## src/rtl/vote_pkg.sv

```systemverilog
// Shared constants, FSM state type and BCD helper for the vote tally display.
package vote_pkg;

    // Active-high segment patterns, bit0 = a ... bit6 = g
    localparam logic [6:0] SEG_0     = 7'b0111111;
    localparam logic [6:0] SEG_1     = 7'b0000110;
    localparam logic [6:0] SEG_2     = 7'b1011011;
    localparam logic [6:0] SEG_3     = 7'b1001111;
    localparam logic [6:0] SEG_4     = 7'b1100110;
    localparam logic [6:0] SEG_5     = 7'b1101101;
    localparam logic [6:0] SEG_6     = 7'b1111101;
    localparam logic [6:0] SEG_7     = 7'b0000111;
    localparam logic [6:0] SEG_8     = 7'b1111111;
    localparam logic [6:0] SEG_9     = 7'b1101111;
    localparam logic [6:0] SEG_DASH  = 7'b1000000;
    localparam logic [6:0] SEG_BLANK = 7'b0000000;

    typedef enum logic [1:0] {
        ST_IDLE  = 2'd0,
        ST_COUNT = 2'd1,
        ST_HOLD  = 2'd2
    } state_t;

    // Split a tally of at most 99 into {tens, ones} BCD digits.
    function automatic logic [7:0] bin_to_bcd2(input logic [6:0] tally);
        logic [6:0] tens_w;
        logic [6:0] ones_w;
        tens_w = tally / 7'd10;
        ones_w = tally % 7'd10;
        return {tens_w[3:0], ones_w[3:0]};
    endfunction

endpackage

```

## src/rtl/seg7_decoder.sv

```systemverilog
// Digit to active-high 7-segment decoder with dash and blank overrides.
module seg7_decoder
    import vote_pkg::*;
(
    input  logic [3:0] digit_i,
    input  logic       blank_i,
    input  logic       dash_i,
    output logic [6:0] segs_o
);

    // Dash overrides blank, blank overrides the digit pattern.
    always_comb begin
        segs_o = SEG_BLANK;
        if (dash_i) begin
            segs_o = SEG_DASH;
        end else if (blank_i) begin
            segs_o = SEG_BLANK;
        end else begin
            case (digit_i)
                4'd0:    segs_o = SEG_0;
                4'd1:    segs_o = SEG_1;
                4'd2:    segs_o = SEG_2;
                4'd3:    segs_o = SEG_3;
                4'd4:    segs_o = SEG_4;
                4'd5:    segs_o = SEG_5;
                4'd6:    segs_o = SEG_6;
                4'd7:    segs_o = SEG_7;
                4'd8:    segs_o = SEG_8;
                4'd9:    segs_o = SEG_9;
                default: segs_o = SEG_BLANK;
            endcase
        end
    end

endmodule

```

## src/rtl/vote_tally_display.sv

```systemverilog
// Latches a ballot, tallies it one vote per cycle and drives a two-digit
// multiplexed 7-segment display with the decimal result.
module vote_tally_display
    import vote_pkg::*;
#(
    parameter  int N_VOTERS       = 5,
    parameter  int REFRESH_DIV    = 50000,
    parameter  int SEG_ACTIVE_LOW = 0,
    localparam int CNT_W          = $clog2(N_VOTERS + 1)
) (
    input  logic                clk,
    input  logic                rst,
    input  logic [N_VOTERS-1:0] votes,
    input  logic                sample,
    input  logic                clear,
    output logic                busy,
    output logic                valid,
    output logic [CNT_W-1:0]    count,
    output logic                majority,
    output logic                tie,
    output logic [6:0]          segs,
    output logic [1:0]          digit_en
);

    localparam int         IDX_W    = (N_VOTERS > 1) ? $clog2(N_VOTERS) : 1;
    localparam int         REF_W    = $clog2(REFRESH_DIV);
    localparam logic [6:0] POL_MASK = (SEG_ACTIVE_LOW != 0) ? 7'h7F : 7'h00;
    localparam logic       N_EVEN   = ((N_VOTERS % 2) == 0);

    state_t              state_q,  state_d;
    logic [N_VOTERS-1:0] ballot_q, ballot_d;
    logic [CNT_W-1:0]    acc_q,    acc_d;
    logic [IDX_W-1:0]    idx_q,    idx_d;
    logic [CNT_W-1:0]    count_q,  count_d;
    logic                valid_q,  valid_d;

    logic [REF_W-1:0]    refresh_q, refresh_d;
    logic [1:0]          digit_en_q, digit_en_d;
    logic [6:0]          segs_q, segs_d;

    logic                ref_wrap_s;
    logic [7:0]          bcd_s;
    logic [3:0]          mux_digit_s;
    logic                mux_blank_s;
    logic [6:0]          dec_segs_s;

    // Tally FSM: clear beats sample; sample only accepted outside COUNT.
    always_comb begin
        state_d  = state_q;
        ballot_d = ballot_q;
        acc_d    = acc_q;
        idx_d    = idx_q;
        count_d  = count_q;
        valid_d  = valid_q;
        if (clear) begin
            state_d  = ST_IDLE;
            ballot_d = '0;
            acc_d    = '0;
            idx_d    = '0;
            count_d  = '0;
            valid_d  = 1'b0;
        end else begin
            case (state_q)
                ST_IDLE, ST_HOLD: begin
                    if (sample) begin
                        state_d  = ST_COUNT;
                        ballot_d = votes;
                        acc_d    = '0;
                        idx_d    = '0;
                        valid_d  = 1'b0;
                    end else begin
                        state_d  = state_q;
                    end
                end
                ST_COUNT: begin
                    acc_d = acc_q + CNT_W'(ballot_q[idx_q]);
                    idx_d = idx_q + IDX_W'(1);
                    if (idx_q == IDX_W'(N_VOTERS - 1)) begin
                        count_d = acc_d;
                        valid_d = 1'b1;
                        state_d = ST_HOLD;
                    end else begin
                        state_d = ST_COUNT;
                    end
                end
                default: begin
                    state_d = ST_IDLE;
                end
            endcase
        end
    end

    // Tally state registers.
    always_ff @(posedge clk or posedge rst) begin
        if (rst) begin
            state_q  <= ST_IDLE;
            ballot_q <= '0;
            acc_q    <= '0;
            idx_q    <= '0;
            count_q  <= '0;
            valid_q  <= 1'b0;
        end else begin
            state_q  <= state_d;
            ballot_q <= ballot_d;
            acc_q    <= acc_d;
            idx_q    <= idx_d;
            count_q  <= count_d;
            valid_q  <= valid_d;
        end
    end

    assign busy     = (state_q == ST_COUNT);
    assign valid    = valid_q;
    assign count    = count_q;
    assign majority = valid_q && (count_q > CNT_W'(N_VOTERS / 2));
    assign tie      = valid_q && N_EVEN && (count_q == CNT_W'(N_VOTERS / 2));

    assign bcd_s = bin_to_bcd2(7'(count_q));

    // Refresh counter and digit slot selection; segs follow the next slot
    // so both change on the same edge.
    always_comb begin
        ref_wrap_s = (refresh_q == REF_W'(REFRESH_DIV - 1));
        if (ref_wrap_s) begin
            refresh_d  = '0;
            digit_en_d = {digit_en_q[0], digit_en_q[1]};
        end else begin
            refresh_d  = refresh_q + REF_W'(1);
            digit_en_d = digit_en_q;
        end
        if (digit_en_d[0]) begin
            mux_digit_s = bcd_s[3:0];
            mux_blank_s = 1'b0;
        end else begin
            mux_digit_s = bcd_s[7:4];
            mux_blank_s = (bcd_s[7:4] == 4'd0);
        end
        segs_d = dec_segs_s ^ POL_MASK;
    end

    seg7_decoder u_dec (
        .digit_i (mux_digit_s),
        .blank_i (mux_blank_s),
        .dash_i  (!valid_q),
        .segs_o  (dec_segs_s)
    );

    // Display registers: refresh count, digit enable and segment drive.
    always_ff @(posedge clk or posedge rst) begin
        if (rst) begin
            refresh_q  <= '0;
            digit_en_q <= 2'b01;
            segs_q     <= SEG_DASH ^ POL_MASK;
        end else begin
            refresh_q  <= refresh_d;
            digit_en_q <= digit_en_d;
            segs_q     <= segs_d;
        end
    end

    assign segs     = segs_q;
    assign digit_en = digit_en_q;

endmodule

```

## config.mk

```make
export PLATFORM = asap7
export DESIGN_NAME = vote_tally_display
export DESIGN_NICKNAME = d
export VERILOG_FILES = /design/src/rtl/vote_pkg.sv /design/src/rtl/seg7_decoder.sv /design/src/rtl/vote_tally_display.sv
export SDC_FILE = /design/constraint.sdc
export NUM_CORES = 1
export LEC_CHECK = 0
export BUFFER_PORTS_ARGS = -buffer_cell BUFx2_ASAP7_75t_R
export CAP_MARGIN = 25
export CORE_UTILIZATION = 60
export CORNER = WC
export DETAILED_ROUTE_END_ITERATION = 16
export PLACE_DENSITY = 0.93
export SYNTH_ARGS = -nofsm -noshare
export SYNTH_HDL_FRONTEND = slang
export SYNTH_HIERARCHICAL = 1
export SYNTH_MINIMUM_KEEP_SIZE = 0
export SYNTH_SLANG_ARGS = --single-unit
```

## constraint.sdc

```tcl
# times in ps, capacitances in fF
create_clock -name clk -period 1234 [get_ports clk]
set_input_delay 61.7 -clock clk [delete_from_list [all_inputs] [get_ports clk]]
set_output_delay 61.7 -clock clk [all_outputs]
set_load 5 [all_outputs]
```

=== Word level (Yosys, flattened, before mapping) ===
Memory sizes are Yosys's and may differ from the RTL's.
Cells that the tools add are included.

* Register bits: 42
* Word-level logic and storage cells: 64
* Latch bits: 0
* ROM bits: 112
* Memories: 1
* Memory bits (writable): 0

* Bitwise gates (word level): 0
* $lt $le $gt $ge: 2
* Divide/modulo/power cells: 2
* $add $sub $neg: 3
* Reductions and logical operators: 13
* Shifts and indexed selects: 0
* $mul: 0
* Equal/unequal tests: 6
* Multiplexer cells: 27

{| class="wikitable"
|+ Memories
! memory !! depth !! bits a word !! read ports !! clocked after memory_dff !! wr ports !! RTL line !! source
|-
| (name not given) || 16 || 7 || 1 || 0 || 0 || seg7_decoder.sv:19 || <nowiki>case (digit_i)</nowiki>
|}

{| class="wikitable"
|+ Operator list
! kind !! count
|-
| $mux 3 || 6
|-
| $add 16x1->16 const B || 1
|-
| $eq 16x16->1 const B || 1
|-
| $mux 16 || 1
|-
| $mux 5 || 3
|-
| $mux 7 || 2
|-
| $pmux 3 s2 || 2
|-
| $reduce_bool 2->1 || 4
|-
| $div 3x4->7 const B || 1
|-
| $mod 3x4->7 const B || 1
|-
| $mux 1 || 6
|-
| $mux 2 || 3
|-
| $reduce_and 2->1 || 3
|-
| $logic_not 4->1 || 1
|-
| $lt 3x4->1 const B || 1
|-
| $mux 4 || 1
|-
| $pmux 2 s2 || 1
|-
| $add 3x1->3 || 1
|-
| $add 3x1->3 const B || 1
|-
| $bmux 1 s3 || 1
|-
| $eq 3x3->1 const B || 1
|-
| $gt 3x2->1 const B || 1
|-
| $ne 3x2->1 const B || 1
|-
| $ne 3x3->1 const B || 1
|-
| 8 further kinds || 8
|}

=== Logic depth before layout (Yosys ltp) ===
Gate-level depths: netlist of run 1.

* Word-level depth: 6
* Depth in mapped cells: 13
* Gate-level depth less buffers: 9

=== Modules after synthesis ===
The synthesis of run 1 kept the hierarchy.

{| class="wikitable"
|+ Modules (own cells, without submodules)
! module !! cells each !! instances !! area each (µm²)
|-
| vote_tally_display || 213 || 1 || 31.668
|-
| seg7_decoder || 31 || 1 || 3.091
|}

=== Worst setup path after synthesis of run 1 ===
Ideal clock, no wire load.

* Kind: reg-to-reg
* Start: register refresh_q[0]
* End: register segs_q[3] (netlist: segs[3])
* Setup slack: 600.8 ps
* Cell stages (with the launch flop): 13
* Clock period less this slack: 633.2 ps
* Arrival: 597.1 ps
* Required time: 1197.9 ps
* Path buffers: 4
* Cells stage by stage: DFFASRHQNx1 > OR4x1 > BUFx6f > OR4x1 > OR5x1 > BUFx6f > AO21x1 > BUFx6f > NOR2x2 > BUFx12f > OR3x1 > AO21x1 > AND4x2

* Elaborated cells between the ends (all ways): 7
* Classes of those cells: 1 x eq/ne; 5 x mux; 1 x memory

{| class="wikitable"
|+ RTL lines
! item !! RTL line !! source
|-
| start, declared || vote_tally_display.sv:37 || <nowiki>logic [REF_W-1:0] refresh_q, refresh_d;</nowiki>
|-
| start signal, assigned || vote_tally_display.sv:155 || <nowiki>refresh_q <= refresh_d;</nowiki>
|-
| $eq 16x16->1 || vote_tally_display.sv:123 || <nowiki>ref_wrap_s = (refresh_q == REF_W'(REFRESH_DIV - 1));</nowiki>
|-
| $mux 1 || vote_tally_display.sv:124 || <nowiki>if (ref_wrap_s) begin</nowiki>
|-
| $mux 1 || vote_tally_display.sv:131 || <nowiki>if (digit_en_d[0]) begin</nowiki>
|-
| net mux_blank_s || vote_tally_display.sv:44 || <nowiki>logic mux_blank_s;</nowiki>
|-
| $mux 7 || seg7_decoder.sv:16 || <nowiki>end else if (blank_i) begin</nowiki>
|-
| $mux 7 || seg7_decoder.sv:14 || <nowiki>if (dash_i) begin</nowiki>
|-
| net dec_segs_s[3] || vote_tally_display.sv:45 || <nowiki>logic [6:0] dec_segs_s;</nowiki>
|-
| end signal, assigned || vote_tally_display.sv:153 || <nowiki>segs_q <= SEG_DASH ^ POL_MASK;</nowiki>
|-
| end signal, assigned || vote_tally_display.sv:157 || <nowiki>segs_q <= segs_d;</nowiki>
|-
| end, declared || vote_tally_display.sv:39 || <nowiki>logic [6:0] segs_q, segs_d;</nowiki>
|}

The timed path passes the listed nets, and every way through them passes these cells.
A chain may end at the register's enable or synchronous reset.

=== Worst setup path in the final report of run 1 ===
* Start: register refresh_q[0]
* End: register segs_q[3] (netlist: segs[3])

* Cells in the longest elaborated chain, start to end: 6
* Elaborated cells between the ends (all ways): 7
* Classes of those cells: 1 x eq/ne; 5 x mux; 1 x memory

{| class="wikitable"
|+ RTL lines
! item !! RTL line !! source
|-
| $eq 16x16->1 || vote_tally_display.sv:123 ||
|-
| $mux 1 || vote_tally_display.sv:124 ||
|-
| $mux 4 || vote_tally_display.sv:131 ||
|-
| net mux_digit_s[2] || vote_tally_display.sv:43 || <nowiki>logic [3:0] mux_digit_s;</nowiki>
|-
| $mem_v2 16x7 || n/a ||
|-
| $mux 7 || seg7_decoder.sv:16 ||
|-
| $mux 7 || seg7_decoder.sv:14 ||
|-
| net dec_segs_s[3] || vote_tally_display.sv:45 ||
|}

The timed path passes the listed nets, and every way through them passes these cells.

==> impl_summary.txt, run 1 <==
----------------------------------------------------
[Synth]
  Area contributors post-synth ... DFFASRHQNx1, NAND2x1, INVx1
  Simple-gate share of the synthesized area ... 25.0%
  Predominant post-synthesis flop cell ... DFFASRHQNx1
  Library cells used by synthesis ... 39
  Top cells by count, synth ... DFFASRHQNx1, INVx1, NAND2x1
  Adder-cell share of the synthesized area ... 0%
  Xor and xnor area share after synthesis ... 4.15%
  Post-synthesis average cell area ... 0.142 µm²
  Gate count after technology mapping ... 244
  Yosys Warn Count ... 33
  Post-synthesis instance area ... 34.8 µm²
  Most repeated cell in the gate-level netlist after synthesis ... DFFASRHQNx1
  Compound-gate portion of the synthesized area ... 15.1%
  Area share of the leading cell type in the synthesized netlist ... 45.8%
  Total of flip-flops plus latches after synthesis ... 42
  Post-synth ARST share ... 100%
  Main combinational cell family by area after synthesis ... simple AND/OR/NAND/NOR gates
  Library cell with the largest summed area after synthesis ... DFFASRHQNx1
  Sequential cell area fraction in the yosys report ... 45.8%

[Drt]
  Number of nets with antenna violations after routing ... 0
  Average detailed-routed wire length per instance ... 1.50 µm
  Routed length on M2 ... 191 µm
  Vias after detailed routing ... 2307
  Detail-routed via count per cell ... 6.34
  Number of DRC violations after detailed routing ... 0
  Total length of routed M3 wires ... 298 µm
  M4 routed wirelength ... 48 µm
  Number of optimization iterations in the first detailed-route pass ... 3
  Initial DRC Count ... 27
  Total length of routed wires ... 547 µm

[Die]
  Total Die Area ... 92.4 µm²
  Die span in x ... 9.61 µm
  Core Rows ... 27
  Die Y ... 9.61 µm
  IO Count ... 25
  Starting Density ... 63.1%
  Core Box Area ... 55.1 µm²

[Layout]
  Fraction of final layout cells sized beyond drive strength 1 ... 28.4%
  Number of fillers in the final layout ... 272
  Synth-to-Final Area Change ... 13.5%
  # diodes ... 0
  Register Area ... 15.9 µm²
  Net count of the finished layout ... 318
  Final std cell area, no fill ... 39.5 µm²
  Footprint of the multi-input gates ... 15.4 µm²

[Setup path]
  Critical path buffers and inverters ... 0
  Required time worst endpoint ... 1289 ps
  Critical Path Sink Type ... flip-flop
  CP Class ... flip-flop to flip-flop
  Slowest cell on the critical path ... DFFASRHQNx1
  Stage delay of the slowest cell on the critical path ... 129 ps
  Critical path, cell by cell ... OR4x1, OR4x1, OR5x1, AO21x1, NOR2x2, OR3x1, AO21x1, AND4x2
  Arr. time, crit path ... 773 ps
  CP max FO ... 9
  Startpoint Class ... flip-flop
  Worst path top cell family by delay ... simple AND/OR/NAND/NOR gates

[Global routing]
  First-pass GRT wire length ... 914 µm
  Remaining Overflow, GRT ... 0
  Overall Global Routing Usage ... 7.69%
  Maximum number of pins on one net before global-route repair ... 37
  Via count of the first global-routing pass ... 2119

[Timing]
  Summed negative setup slack over all endpoints ... 0 ps
  Shortest clock period the worst path allows after layout ... 718 ps
  Final setup violating endpoints ... 0
  Peak Freq ... 1390 MHz
  Layout Skew ... 10.7 ps
  Final hold violation count ... 0
  Worst rel slew slack ... 23.1%
  Slew @ Worst Pin ... 246 ps
  RSZ-0062 raised after global routing ... false
  Final Slew Violations ... 0
  Period utilisation layout ... 58.2%

[Pwr]
  Sequential cell fraction of total power ... 46.9%
  Design internal power ... 27.4 µW
  Switching portion of total power ... 34.6%
  Peak supply drop ... 0.369 mV
  Net switching power figure ... 14.7 µW
  Clock network fraction of design power ... 38.3%
  Lkg Pwr ... 0.401 µW
  Combinational power share ... 14.8%
  PnR Total Power ... 42.5 µW
  PD cells ... 1080 nW/µm²

[Clock tree]
  # H-tree levels ... 2
  Clk buf depth ... 2
  Insertion delay of the later-clocked pin in the worst-skew pair ... 84 ps
  Sinks on the clock net ... 42
  TritonCTS Buffers ... 5
  Quantity of hold-fixing buffers added after cts ... 2
  Root buffer cell ... BUFx2
  TritonCTS clock tree ... built
  Post-CTS Setup Inserts ... 0
  Post-cts gate resize count ... 0
  Clock transition time at the flip-flop clock pins of the worst setup and hold paths ... 59 ps

[Place]
  Cell area reported after detailed placement ... 38.6 µm²
  Count of input and output buffers ... 23
  Final HPWL DP ... 413 µm
  GP Congestion ... 0.547

[Hold path]
  Class of the tightest hold or removal check ... input port to flip-flop

[Run]
  Max Cap Violations ... 0

[Run status]
  Result of the run ... finished clean

----------------------------------------------------
==> final cells by class <==
class / instances / share of cell area, %
Sequential cell: 42 / 40.3
Tap cell: 54 / 3.99
Clock buffer: 6 / 1.37
Inverter: 39 / 4.54
Multi-Input combinational cell: 145 / 39.0
Timing Repair Buffer: 27 / 4.99
Tie cell: 49 / 5.43
Clock inverter: 2 / 0.369
==> layout by cell type, fill, tap and decap left out, types with 8 or more instances in the layout <==
cell / n
DFFASRHQNx1: 42
OA21x2: 8
BUFx2: 32
NAND2x1: 18
AND4x1: 10
AO21x1: 15
INVx1: 34
AND3x1: 11
AND2x2: 11
OR3x1: 11
TIEHIx1: 42
==> kinds of logic after synthesis <==
family | after synthesis
AO/OA/AOI/OAI | 46
AND/OR/NAND/NOR | 90
XOR/XNOR | 9
buffers and inverters | 55
other | 2
flip-flops | 42
==> worst register-to-register path, stage by stage (launching register included) <==
cell,delay (ps)
DFFASRHQNx1,129
OR4x1,103
OR4x1,69
OR5x1,111
AO21x1,94
NOR2x2,64
OR3x1,44
AO21x1,28
AND4x2,50
==> state kept, by name (all words and copies together) (netlist names) <==
name and cells:
state_q 2, ballot_q 5, acc_q 3, valid 1, digit_en 2, count 3
segs 7, idx_q 3, refresh_q 16
==> path summary, 6_finish.rpt <==
path / cells past startpoint / to / slack, ps / startpoint
worst max-delay path: 8 / segs[3]$_DFF_PP0_ / 516 / refresh_q[0]$_DFF_PP0_
worst min-delay path: 3 / state_q[1]$_DFFE_PP0P_ / 8 / sample
worst max register to register: 8 / segs[3]$_DFF_PP0_ / 516 / refresh_q[0]$_DFF_PP0_
worst min register to register: 0 / refresh_q[0]$_DFF_PP0_ / 93 / refresh_q[0]$_DFF_PP0_
max in group asynchronous: 5 / segs[6]$_DFF_PP1_ / 993 / rst
min in group asynchronous: 4 / segs[3]$_DFF_PP0_ / 29 / rst
==> layer usage <==
layer / vias up / part of all wire [%] / global-route usage [%]
M1: 894 / - / -
M2: 1277 / 35 / 16.3
M3: 119 / 54 / 16.5
M4: 17 / 8.8 / 2.46
M5: 0 / 1.6 / 2.10
M6: 0 / 0 / 0
M7: - / 0 / 0
==> power by group through the flow <==
stage	registers (µW)	logic [µW]	clock network [µW]
after floorplan	20.5	5.57	0
after global placement	20.6	5.98	0
after detailed placement	20.6	6.06	0
after CTS	20.0	6.16	16.4
after global routing	20.0	6.64	17.1
final	19.9	6.29	16.3
==> metrics by stage <==
step	utilization, %	hold WS (ps)	setup slack (ps)	instances
4_1_cts	71.5	2.34	518	363
3_3_place_gp	70.0	73.7	544	353
3_5_place_dp	70.0	73.9	532	353
2_1_floorplan	-	50.6	601	291
6_report	71.6	7.99	516	364
5_1_grt	71.6	6.03	499	364
Note: power is estimated with default switching activity, not from simulation.
==> inputs of run 2 (changes only) <==
--- a/config.mk
+++ b/config.mk
@@ -5,12 +5,13 @@
 export SDC_FILE = /design/constraint.sdc
 export NUM_CORES = 1
 export LEC_CHECK = 0
+export ABC_AREA = 1
 export BUFFER_PORTS_ARGS = -buffer_cell BUFx2_ASAP7_75t_R
 export CAP_MARGIN = 25
-export CORE_UTILIZATION = 60
+export CORE_UTILIZATION = 54
 export CORNER = WC
 export DETAILED_ROUTE_END_ITERATION = 16
-export PLACE_DENSITY = 0.93
+export PLACE_DENSITY = 0.89
 export SYNTH_ARGS = -nofsm -noshare
 export SYNTH_HDL_FRONTEND = slang
 export SYNTH_HIERARCHICAL = 1
==> constraint.sdc (replaced) <==
# times in ps, capacitances in fF
create_clock -name clk -period 650 [get_ports clk]
set_input_delay 32.5 -clock clk [delete_from_list [all_inputs] [get_ports clk]]
set_output_delay 32.5 -clock clk [all_outputs]
set_load 5 [all_outputs]
==> run 2 against run 1 <==
Compared with the run above: sequential cell count is the same; clock power grew 59%; hold slack lost 0.43 ps; synthesized area grew 0.21%; clock skew shrank 1.5 ps; register-to-register slack lost 400 ps; sequential power grew 90%.
==> impl_summary.txt, run 2 <==
----------------------------------------------------
[Drt]
  Number of nets with antenna violations after routing ... 0
  Routed length on M2 ... 187 µm
  Vias after detailed routing ... 2284
  M4 routed wirelength ... 55 µm
  Total length of routed M3 wires ... 292 µm
  Number of optimization iterations in the first detailed-route pass ... 3
  Initial DRC Count ... 49
  Highest layer used for signal routing ... M5
  Detail-routed via count per cell ... 5.87
  Average detailed-routed wire length per instance ... 1.41 µm
  Total length of routed wires ... 549 µm
  Number of DRC violations after detailed routing ... 0

[Layout]
  Register Area ... 15.9 µm²
  Most flops, register ... refresh_q
  Number of fillers in the final layout ... 303
  Leading cell type in the layout, fill and taps excluded ... INVx1
  Final std cell area, no fill ... 41.1 µm²
  # diodes ... 0
  Synth-to-Final Area Change ... 18.0%
  Commonest cells after routing, fill and taps aside ... INVx1, BUFx2, DFFASRHQNx1, TIEHIx1, NOR2x1
  Fraction of final layout cells sized beyond drive strength 1 ... 25.1%
  Flip-flop count of the largest register after layout ... 16
  Net count of the finished layout ... 340
  Footprint of the multi-input gates ... 15.7 µm²

[Setup path]
  Critical Path Sink Type ... flip-flop
  CP max FO ... 6
  Arr. time, crit path ... 588 ps
  Startpoint Class ... flip-flop
  Required time worst endpoint ... 701 ps
  CP Class ... flip-flop to flip-flop

[Timing]
  Period utilisation layout ... 82.7%
  Summed negative setup slack over all endpoints ... 0 ps
  Final setup violating endpoints ... 0
  Worst rel slew slack ... 41.1%
  Final Slew Violations ... 0
  Shortest clock period the worst path allows after layout ... 537 ps
  Final hold violation count ... 0
  Slew @ Worst Pin ... 188 ps
  Layout Skew ... 9.17 ps
  RSZ-0062 raised after global routing ... false
  Peak Freq ... 1860 MHz

[Synth]
  Area share of the leading cell type in the synthesized netlist ... 45.7%
  Total of flip-flops plus latches after synthesis ... 42
  Post-synth ARST share ... 100%
  Yosys Warn Count ... 33
  Sequential cell area fraction in the yosys report ... 45.7%
  Top cells by count, synth ... INVx1, DFFASRHQNx1, NOR2x1
  Library cells used by synthesis ... 32
  Post-synthesis average cell area ... 0.140 µm²
  Area contributors post-synth ... DFFASRHQNx1, OAI21x1, INVx1
  Library cell with the largest summed area after synthesis ... DFFASRHQNx1
  Post-synthesis instance area ... 34.8 µm²
  Predominant post-synthesis flop cell ... DFFASRHQNx1
  Gate count after technology mapping ... 249
  Most repeated cell in the gate-level netlist after synthesis ... INVx1

[Pwr]
  Peak supply drop ... 0.539 mV
  Net switching power figure ... 25.7 µW
  PD cells ... 1820 nW/µm²
  Clock network fraction of design power ... 34.6%
  Lkg Pwr ... 0.421 µW
  Combinational power share ... 14.8%
  Sequential cell fraction of total power ... 50.5%
  Design internal power ... 48.6 µW
  Switching portion of total power ... 34.4%

[Die]
  Core Rows ... 29
  Core Box Area ... 62.6 µm²
  Starting Density ... 55.7%
  Total Die Area ... 101 µm²
  Die Y ... 10.0 µm
  Die span in x ... 10.0 µm
  IO Count ... 25

[Clock tree]
  TritonCTS clock tree ... built
  Clock transition time at the flip-flop clock pins of the worst setup and hold paths ... 49 ps
  Root buffer cell ... BUFx2
  Insertion delay of the later-clocked pin in the worst-skew pair ... 80 ps
  Clk buf depth ... 2
  Sinks on the clock net ... 42
  TritonCTS Buffers ... 5
  Post-cts gate resize count ... 0
  # H-tree levels ... 2

[Global routing]
  Maximum number of pins on one net before global-route repair ... 29
  Via count of the first global-routing pass ... 2179
  First-pass GRT wire length ... 943 µm
  Remaining Overflow, GRT ... 0
  Overall Global Routing Usage ... 7.25%

[Place]
  Cell area reported after detailed placement ... 39.7 µm²
  GP Congestion ... 0.552
  Count of input and output buffers ... 23
  Final HPWL DP ... 422 µm

[Hold path]
  Class of the tightest hold or removal check ... input port to flip-flop

[Run status]
  Result of the run ... finished clean

[Run]
  Max Cap Violations ... 0

----------------------------------------------------
[run 2: changes by cell type in the layout (fill, tap and decap cells not counted), moves of 12 or more]
cell / delta
AO21x1: -12
OAI21x1: +16
INVx1: +14
NOR2x1: +19
BUFx2: +12
[run 2: final timing paths]
path                                         from                      to  slack (ps)  depth (start not counted)
setup reg to reg           refresh_q[0]$_DFF_PP0_       segs[1]$_DFF_PP0_         113                         11
hold / removal                              clear    count[1]$_DFFE_PP0P_           8                          4
max in group asynchronous                     rst  refresh_q[4]$_DFF_PP0_         477                          4
hold reg to reg              acc_q[0]$_DFFE_PP0P_    acc_q[0]$_DFFE_PP0P_          81                          1
min in group asynchronous                     rst       segs[1]$_DFF_PP0_          15                          3
setup / recovery           refresh_q[0]$_DFF_PP0_       segs[1]$_DFF_PP0_         113                         11
[run 2: routing by layer]
| metal | vias up | GRT usage [%] |
|---|---|---|
| M2 | 1251 | 15.3 |
| M6 | 0 | 0 |
| M4 | 19 | 2.29 |
| M1 | 885 | - |
| M5 | 0 | 1.70 |
| M7 | - | 0 |
| M3 | 129 | 15.8 |
[run 2: final cells by class]
type                            instances  share of cell area (%)
Inverter                               56                    6.31
Multi-Input combinational cell        144                    38.3
Clock buffer                            7                    1.24
Sequential cell                        42                    38.7
Tap cell                               58                    4.11
Timing Repair Buffer                   37                    6.56
Tie cell                               45                    4.79
[run 2: timing repair]
item,4_1_cts,5_1_grt
setup buffers,0,0
hold buffers,10,3
hold endpoints to repair,31,3
[run 2: worst max-delay path, stage by stage, from the launching register on]
cell         delay, ps
DFFASRHQNx1        118
NOR2x2              37
NAND2x2             28
NOR2x2              27
AND2x2              45
INVx2               16
OAI21x1             34
AOI21x1             67
INVx1               52
NAND2x1             39
AOI21x1             26
AOI21x1             20
[run 2: cell families (layout without fill, tap and decap cells)]
family                 after synthesis  in the layout  synth area share, %
AO/OA/AOI/OAI                       48             48                 15.8
XOR/XNOR                            10             10                 4.69
buffers and inverters               61            100                 8.87
flip-flops                          42             42                 45.7
other                                2             45                0.251
AND/OR/NAND/NOR                     86             86                 24.7
[run 2: stage by stage]
stage	util [%]	cells	power [µW]	hold WS (ps)	setup WS [ps]
after floorplan	-	292	47.1	41.9	182
after global placement	63.4	369	48.7	67.3	132
after detailed placement	63.4	369	48.9	68.6	117
after CTS	65.4	386	74.9	0.157	110
after global routing	65.7	389	78.0	3.02	85.9
final	65.7	389	74.8	7.56	113
[run 2: power groups by stage]
stage               Sequential (µW)  Combinational, µW  Clock (µW)
global route                   37.9               11.8        28.3
floorplan                      38.9               8.20           0
finish                         37.8               11.1        25.9
CTS                            37.8               10.6        26.5
global placement               39.0               9.76           0
detailed placement             39.0               9.92           0
==> inputs of run 3 (changes only) <==
--- a/config.mk
+++ b/config.mk
@@ -8,10 +8,10 @@
 export ABC_AREA = 1
 export BUFFER_PORTS_ARGS = -buffer_cell BUFx2_ASAP7_75t_R
 export CAP_MARGIN = 25
-export CORE_UTILIZATION = 54
+export CORE_UTILIZATION = 59
 export CORNER = WC
 export DETAILED_ROUTE_END_ITERATION = 16
-export PLACE_DENSITY = 0.89
+export PLACE_DENSITY = 0.92
 export SYNTH_ARGS = -nofsm -noshare
 export SYNTH_HDL_FRONTEND = slang
 export SYNTH_HIERARCHICAL = 1
==> constraint.sdc (replaced) <==
# times in ps, capacitances in fF
create_clock -name clk -period 563 [get_ports clk]
set_input_delay 28.15 -clock clk [delete_from_list [all_inputs] [get_ports clk]]
set_output_delay 28.15 -clock clk [all_outputs]
set_load 5 [all_outputs]
==> run 3 against run 2 <==
Compared with the run above: count of clock-buffer cells in the layout is 1 higher; combinational power is 17% higher; via count rose by 0.26%; maximum frequency up 1.1%; hold slack gained 14 ps; critical path type unchanged; critical endpoint unchanged; largest power group unchanged; highest routed layer unchanged.
==> impl_summary.txt, run 3 (synthesized netlist as in run 2, its figures left out) <==
----------------------------------------------------
[Setup path]
  Startpoint of the most critical setup path ... refresh_q[0]$_DFF_PP0_
  Startpoint Class ... flip-flop
  Required time worst endpoint ... 613 ps
  CP max FO ... 6
  Critical Path Sink Type ... flip-flop
  Source of the worst register-to-register timing path ... refresh_q[0]$_DFF_PP0_
  CP Class ... flip-flop to flip-flop
  Arr. time, crit path ... 582 ps

[Layout]
  Synth-to-Final Area Change ... 19.4%
  Commonest cells after routing, fill and taps aside ... INVx1, BUFx2, DFFASRHQNx1, TIEHIx1, NOR2x1
  Number of fillers in the final layout ... 275
  Most flops, register ... refresh_q
  # diodes ... 0
  Leading cell type in the layout, fill and taps excluded ... INVx1
  Final core utilization ... 72.2%
  Final std cell area, no fill ... 41.6 µm²
  Net count of the finished layout ... 343
  Fraction of final layout cells sized beyond drive strength 1 ... 26.0%
  Flip-flop count of the largest register after layout ... 16

[Run status]
  Result of the run ... finished clean

[Die]
  Core Box Area ... 57.6 µm²
  Die span in x ... 9.68 µm
  Core Rows ... 28
  Starting Density ... 60.5%
  IO Count ... 25
  Total Die Area ... 93.8 µm²
  Die Y ... 9.68 µm

[Pwr]
  Lkg Pwr ... 0.432 µW
  Peak supply drop ... 0.754 mV
  PD cells ... 2310 nW/µm²

[Drt]
  M4 routed wirelength ... 52 µm
  Total length of routed wires ... 534 µm
  Number of optimization iterations in the first detailed-route pass ... 2
  Number of DRC violations after detailed routing ... 0
  Initial DRC Count ... 16
  Vias after detailed routing ... 2290
  Total length of routed M3 wires ... 284 µm
  Detail-routed via count per cell ... 5.86
  Average detailed-routed wire length per instance ... 1.37 µm
  Number of nets with antenna violations after routing ... 0
  Routed length on M2 ... 183 µm

[Clock tree]
  Clock transition time at the flip-flop clock pins of the worst setup and hold paths ... 55 ps
  Insertion delay of the later-clocked pin in the worst-skew pair ... 80 ps
  TritonCTS clock tree ... built
  Post-CTS Setup Inserts ... 0
  Sinks on the clock net ... 42
  # H-tree levels ... 2
  Clk buf depth ... 2
  Post-cts gate resize count ... 0
  Quantity of hold-fixing buffers added after cts ... 15
  Root buffer cell ... BUFx2
  TritonCTS Buffers ... 5

[Global routing]
  Maximum number of pins on one net before global-route repair ... 23
  M4 usage in global routing ... 2.57%
  Overall Global Routing Usage ... 7.96%
  Most Crowded Layer GR ... M3
  Remaining Overflow, GRT ... 0
  First-pass GRT wire length ... 949 µm
  Via count of the first global-routing pass ... 2202
  M2 usage in global routing ... 16.5%
  GRT M3 Usage ... 17.5%

[Timing]
  Final Slew Violations ... 0
  Final setup violating endpoints ... 0
  Period utilisation layout ... 94.4%
  Summed negative setup slack over all endpoints ... 0 ps
  Worst rel slew slack ... 53.9%
  Peak Freq ... 1880 MHz
  Layout Skew ... 8.61 ps
  Final setup slack of the worst path ... 31.3 ps
  Slew @ Worst Pin ... 147 ps
  Shortest clock period the worst path allows after layout ... 532 ps
  Final hold violation count ... 0
  RSZ-0062 raised after global routing ... false

[Place]
  Count of input and output buffers ... 23
  Cell area reported after detailed placement ... 39.7 µm²
  Pre-CTS setup slack ... 38.6 ps
  GP Congestion ... 0.535
  Final HPWL DP ... 400 µm

[Run]
  Max Cap Violations ... 0

[Hold path]
  Hold Crit Start ... votes[3]
  Class of the tightest hold or removal check ... input port to flip-flop

----------------------------------------------------
[run 3: path summary, 6_finish.rpt]
| path | to | slack (ps) | depth (start not counted) |
|---|---|---|---|
| max | segs[1]$_DFF_PP0_ | 31 | 11 |
| min | ballot_q[3]$_DFFE_PP0P_ | 21 | 4 |
| max reg2reg | segs[1]$_DFF_PP0_ | 31 | 11 |
| min reg2reg | acc_q[0]$_DFFE_PP0P_ | 81 | 1 |
| max in group asynchronous | refresh_q[6]$_DFF_PP0_ | 376 | 5 |
| min in group asynchronous | segs[5]$_DFF_PP0_ | 26 | 4 |
[run 3: power by group]
| part | total (µW) | leakage, µW | switching, µW | internal [µW] |
|---|---|---|---|---|
| combinational | 13.0 | 0.337 | 8.38 | 4.28 |
| sequential | 43.7 | 0.0823 | 1.36 | 42.2 |
| clock | 39.5 | 0.0132 | 20.6 | 18.9 |
| total | 96.2 | 0.432 | 30.3 | 65.4 |
[run 3: area by class of cell]
cell class	instances	area (µm²)	share of cell area [%]
clock buffer	8	0.816	1.96
inverter	56	2.60	6.24
multi-input combinational	144	15.7	37.8
sequential	42	15.9	38.3
tap	56	1.63	3.93
tie	45	1.97	4.73
timing repair buffer	40	2.92	7.01
[run 3: metal layers]
layer,vias to the layer above,part of all wire (%)
M2,1249,34
M7,-,0
M5,0,2.6
M6,0,0
M3,130,53
M1,892,-
M4,19,9.7
[run 3: worst max-delay path, stage by stage, from the launching register on]
cell and delay, ps:
DFFASRHQNx1 119, NOR2x2 37, NAND2x2 28, NOR2x2 26, AND2x2 44, INVx2 16
OAI21x1 34, AOI21x1 62, INVx1 50, NAND2x1 38, AOI21x1 26, AOI21x1 19
[run 3: per-stage QoR]
stage | hold WS (ps) | total power (µW) | instances
floorplan | 37.5 | 54.3 | 292
global placement | 62.6 | 56.2 | 368
finish | 21.2 | 96.2 | 391
global route | 17.1 | 99.2 | 391
CTS | 18.1 | 96.3 | 391
detailed placement | 63.9 | 56.4 | 368
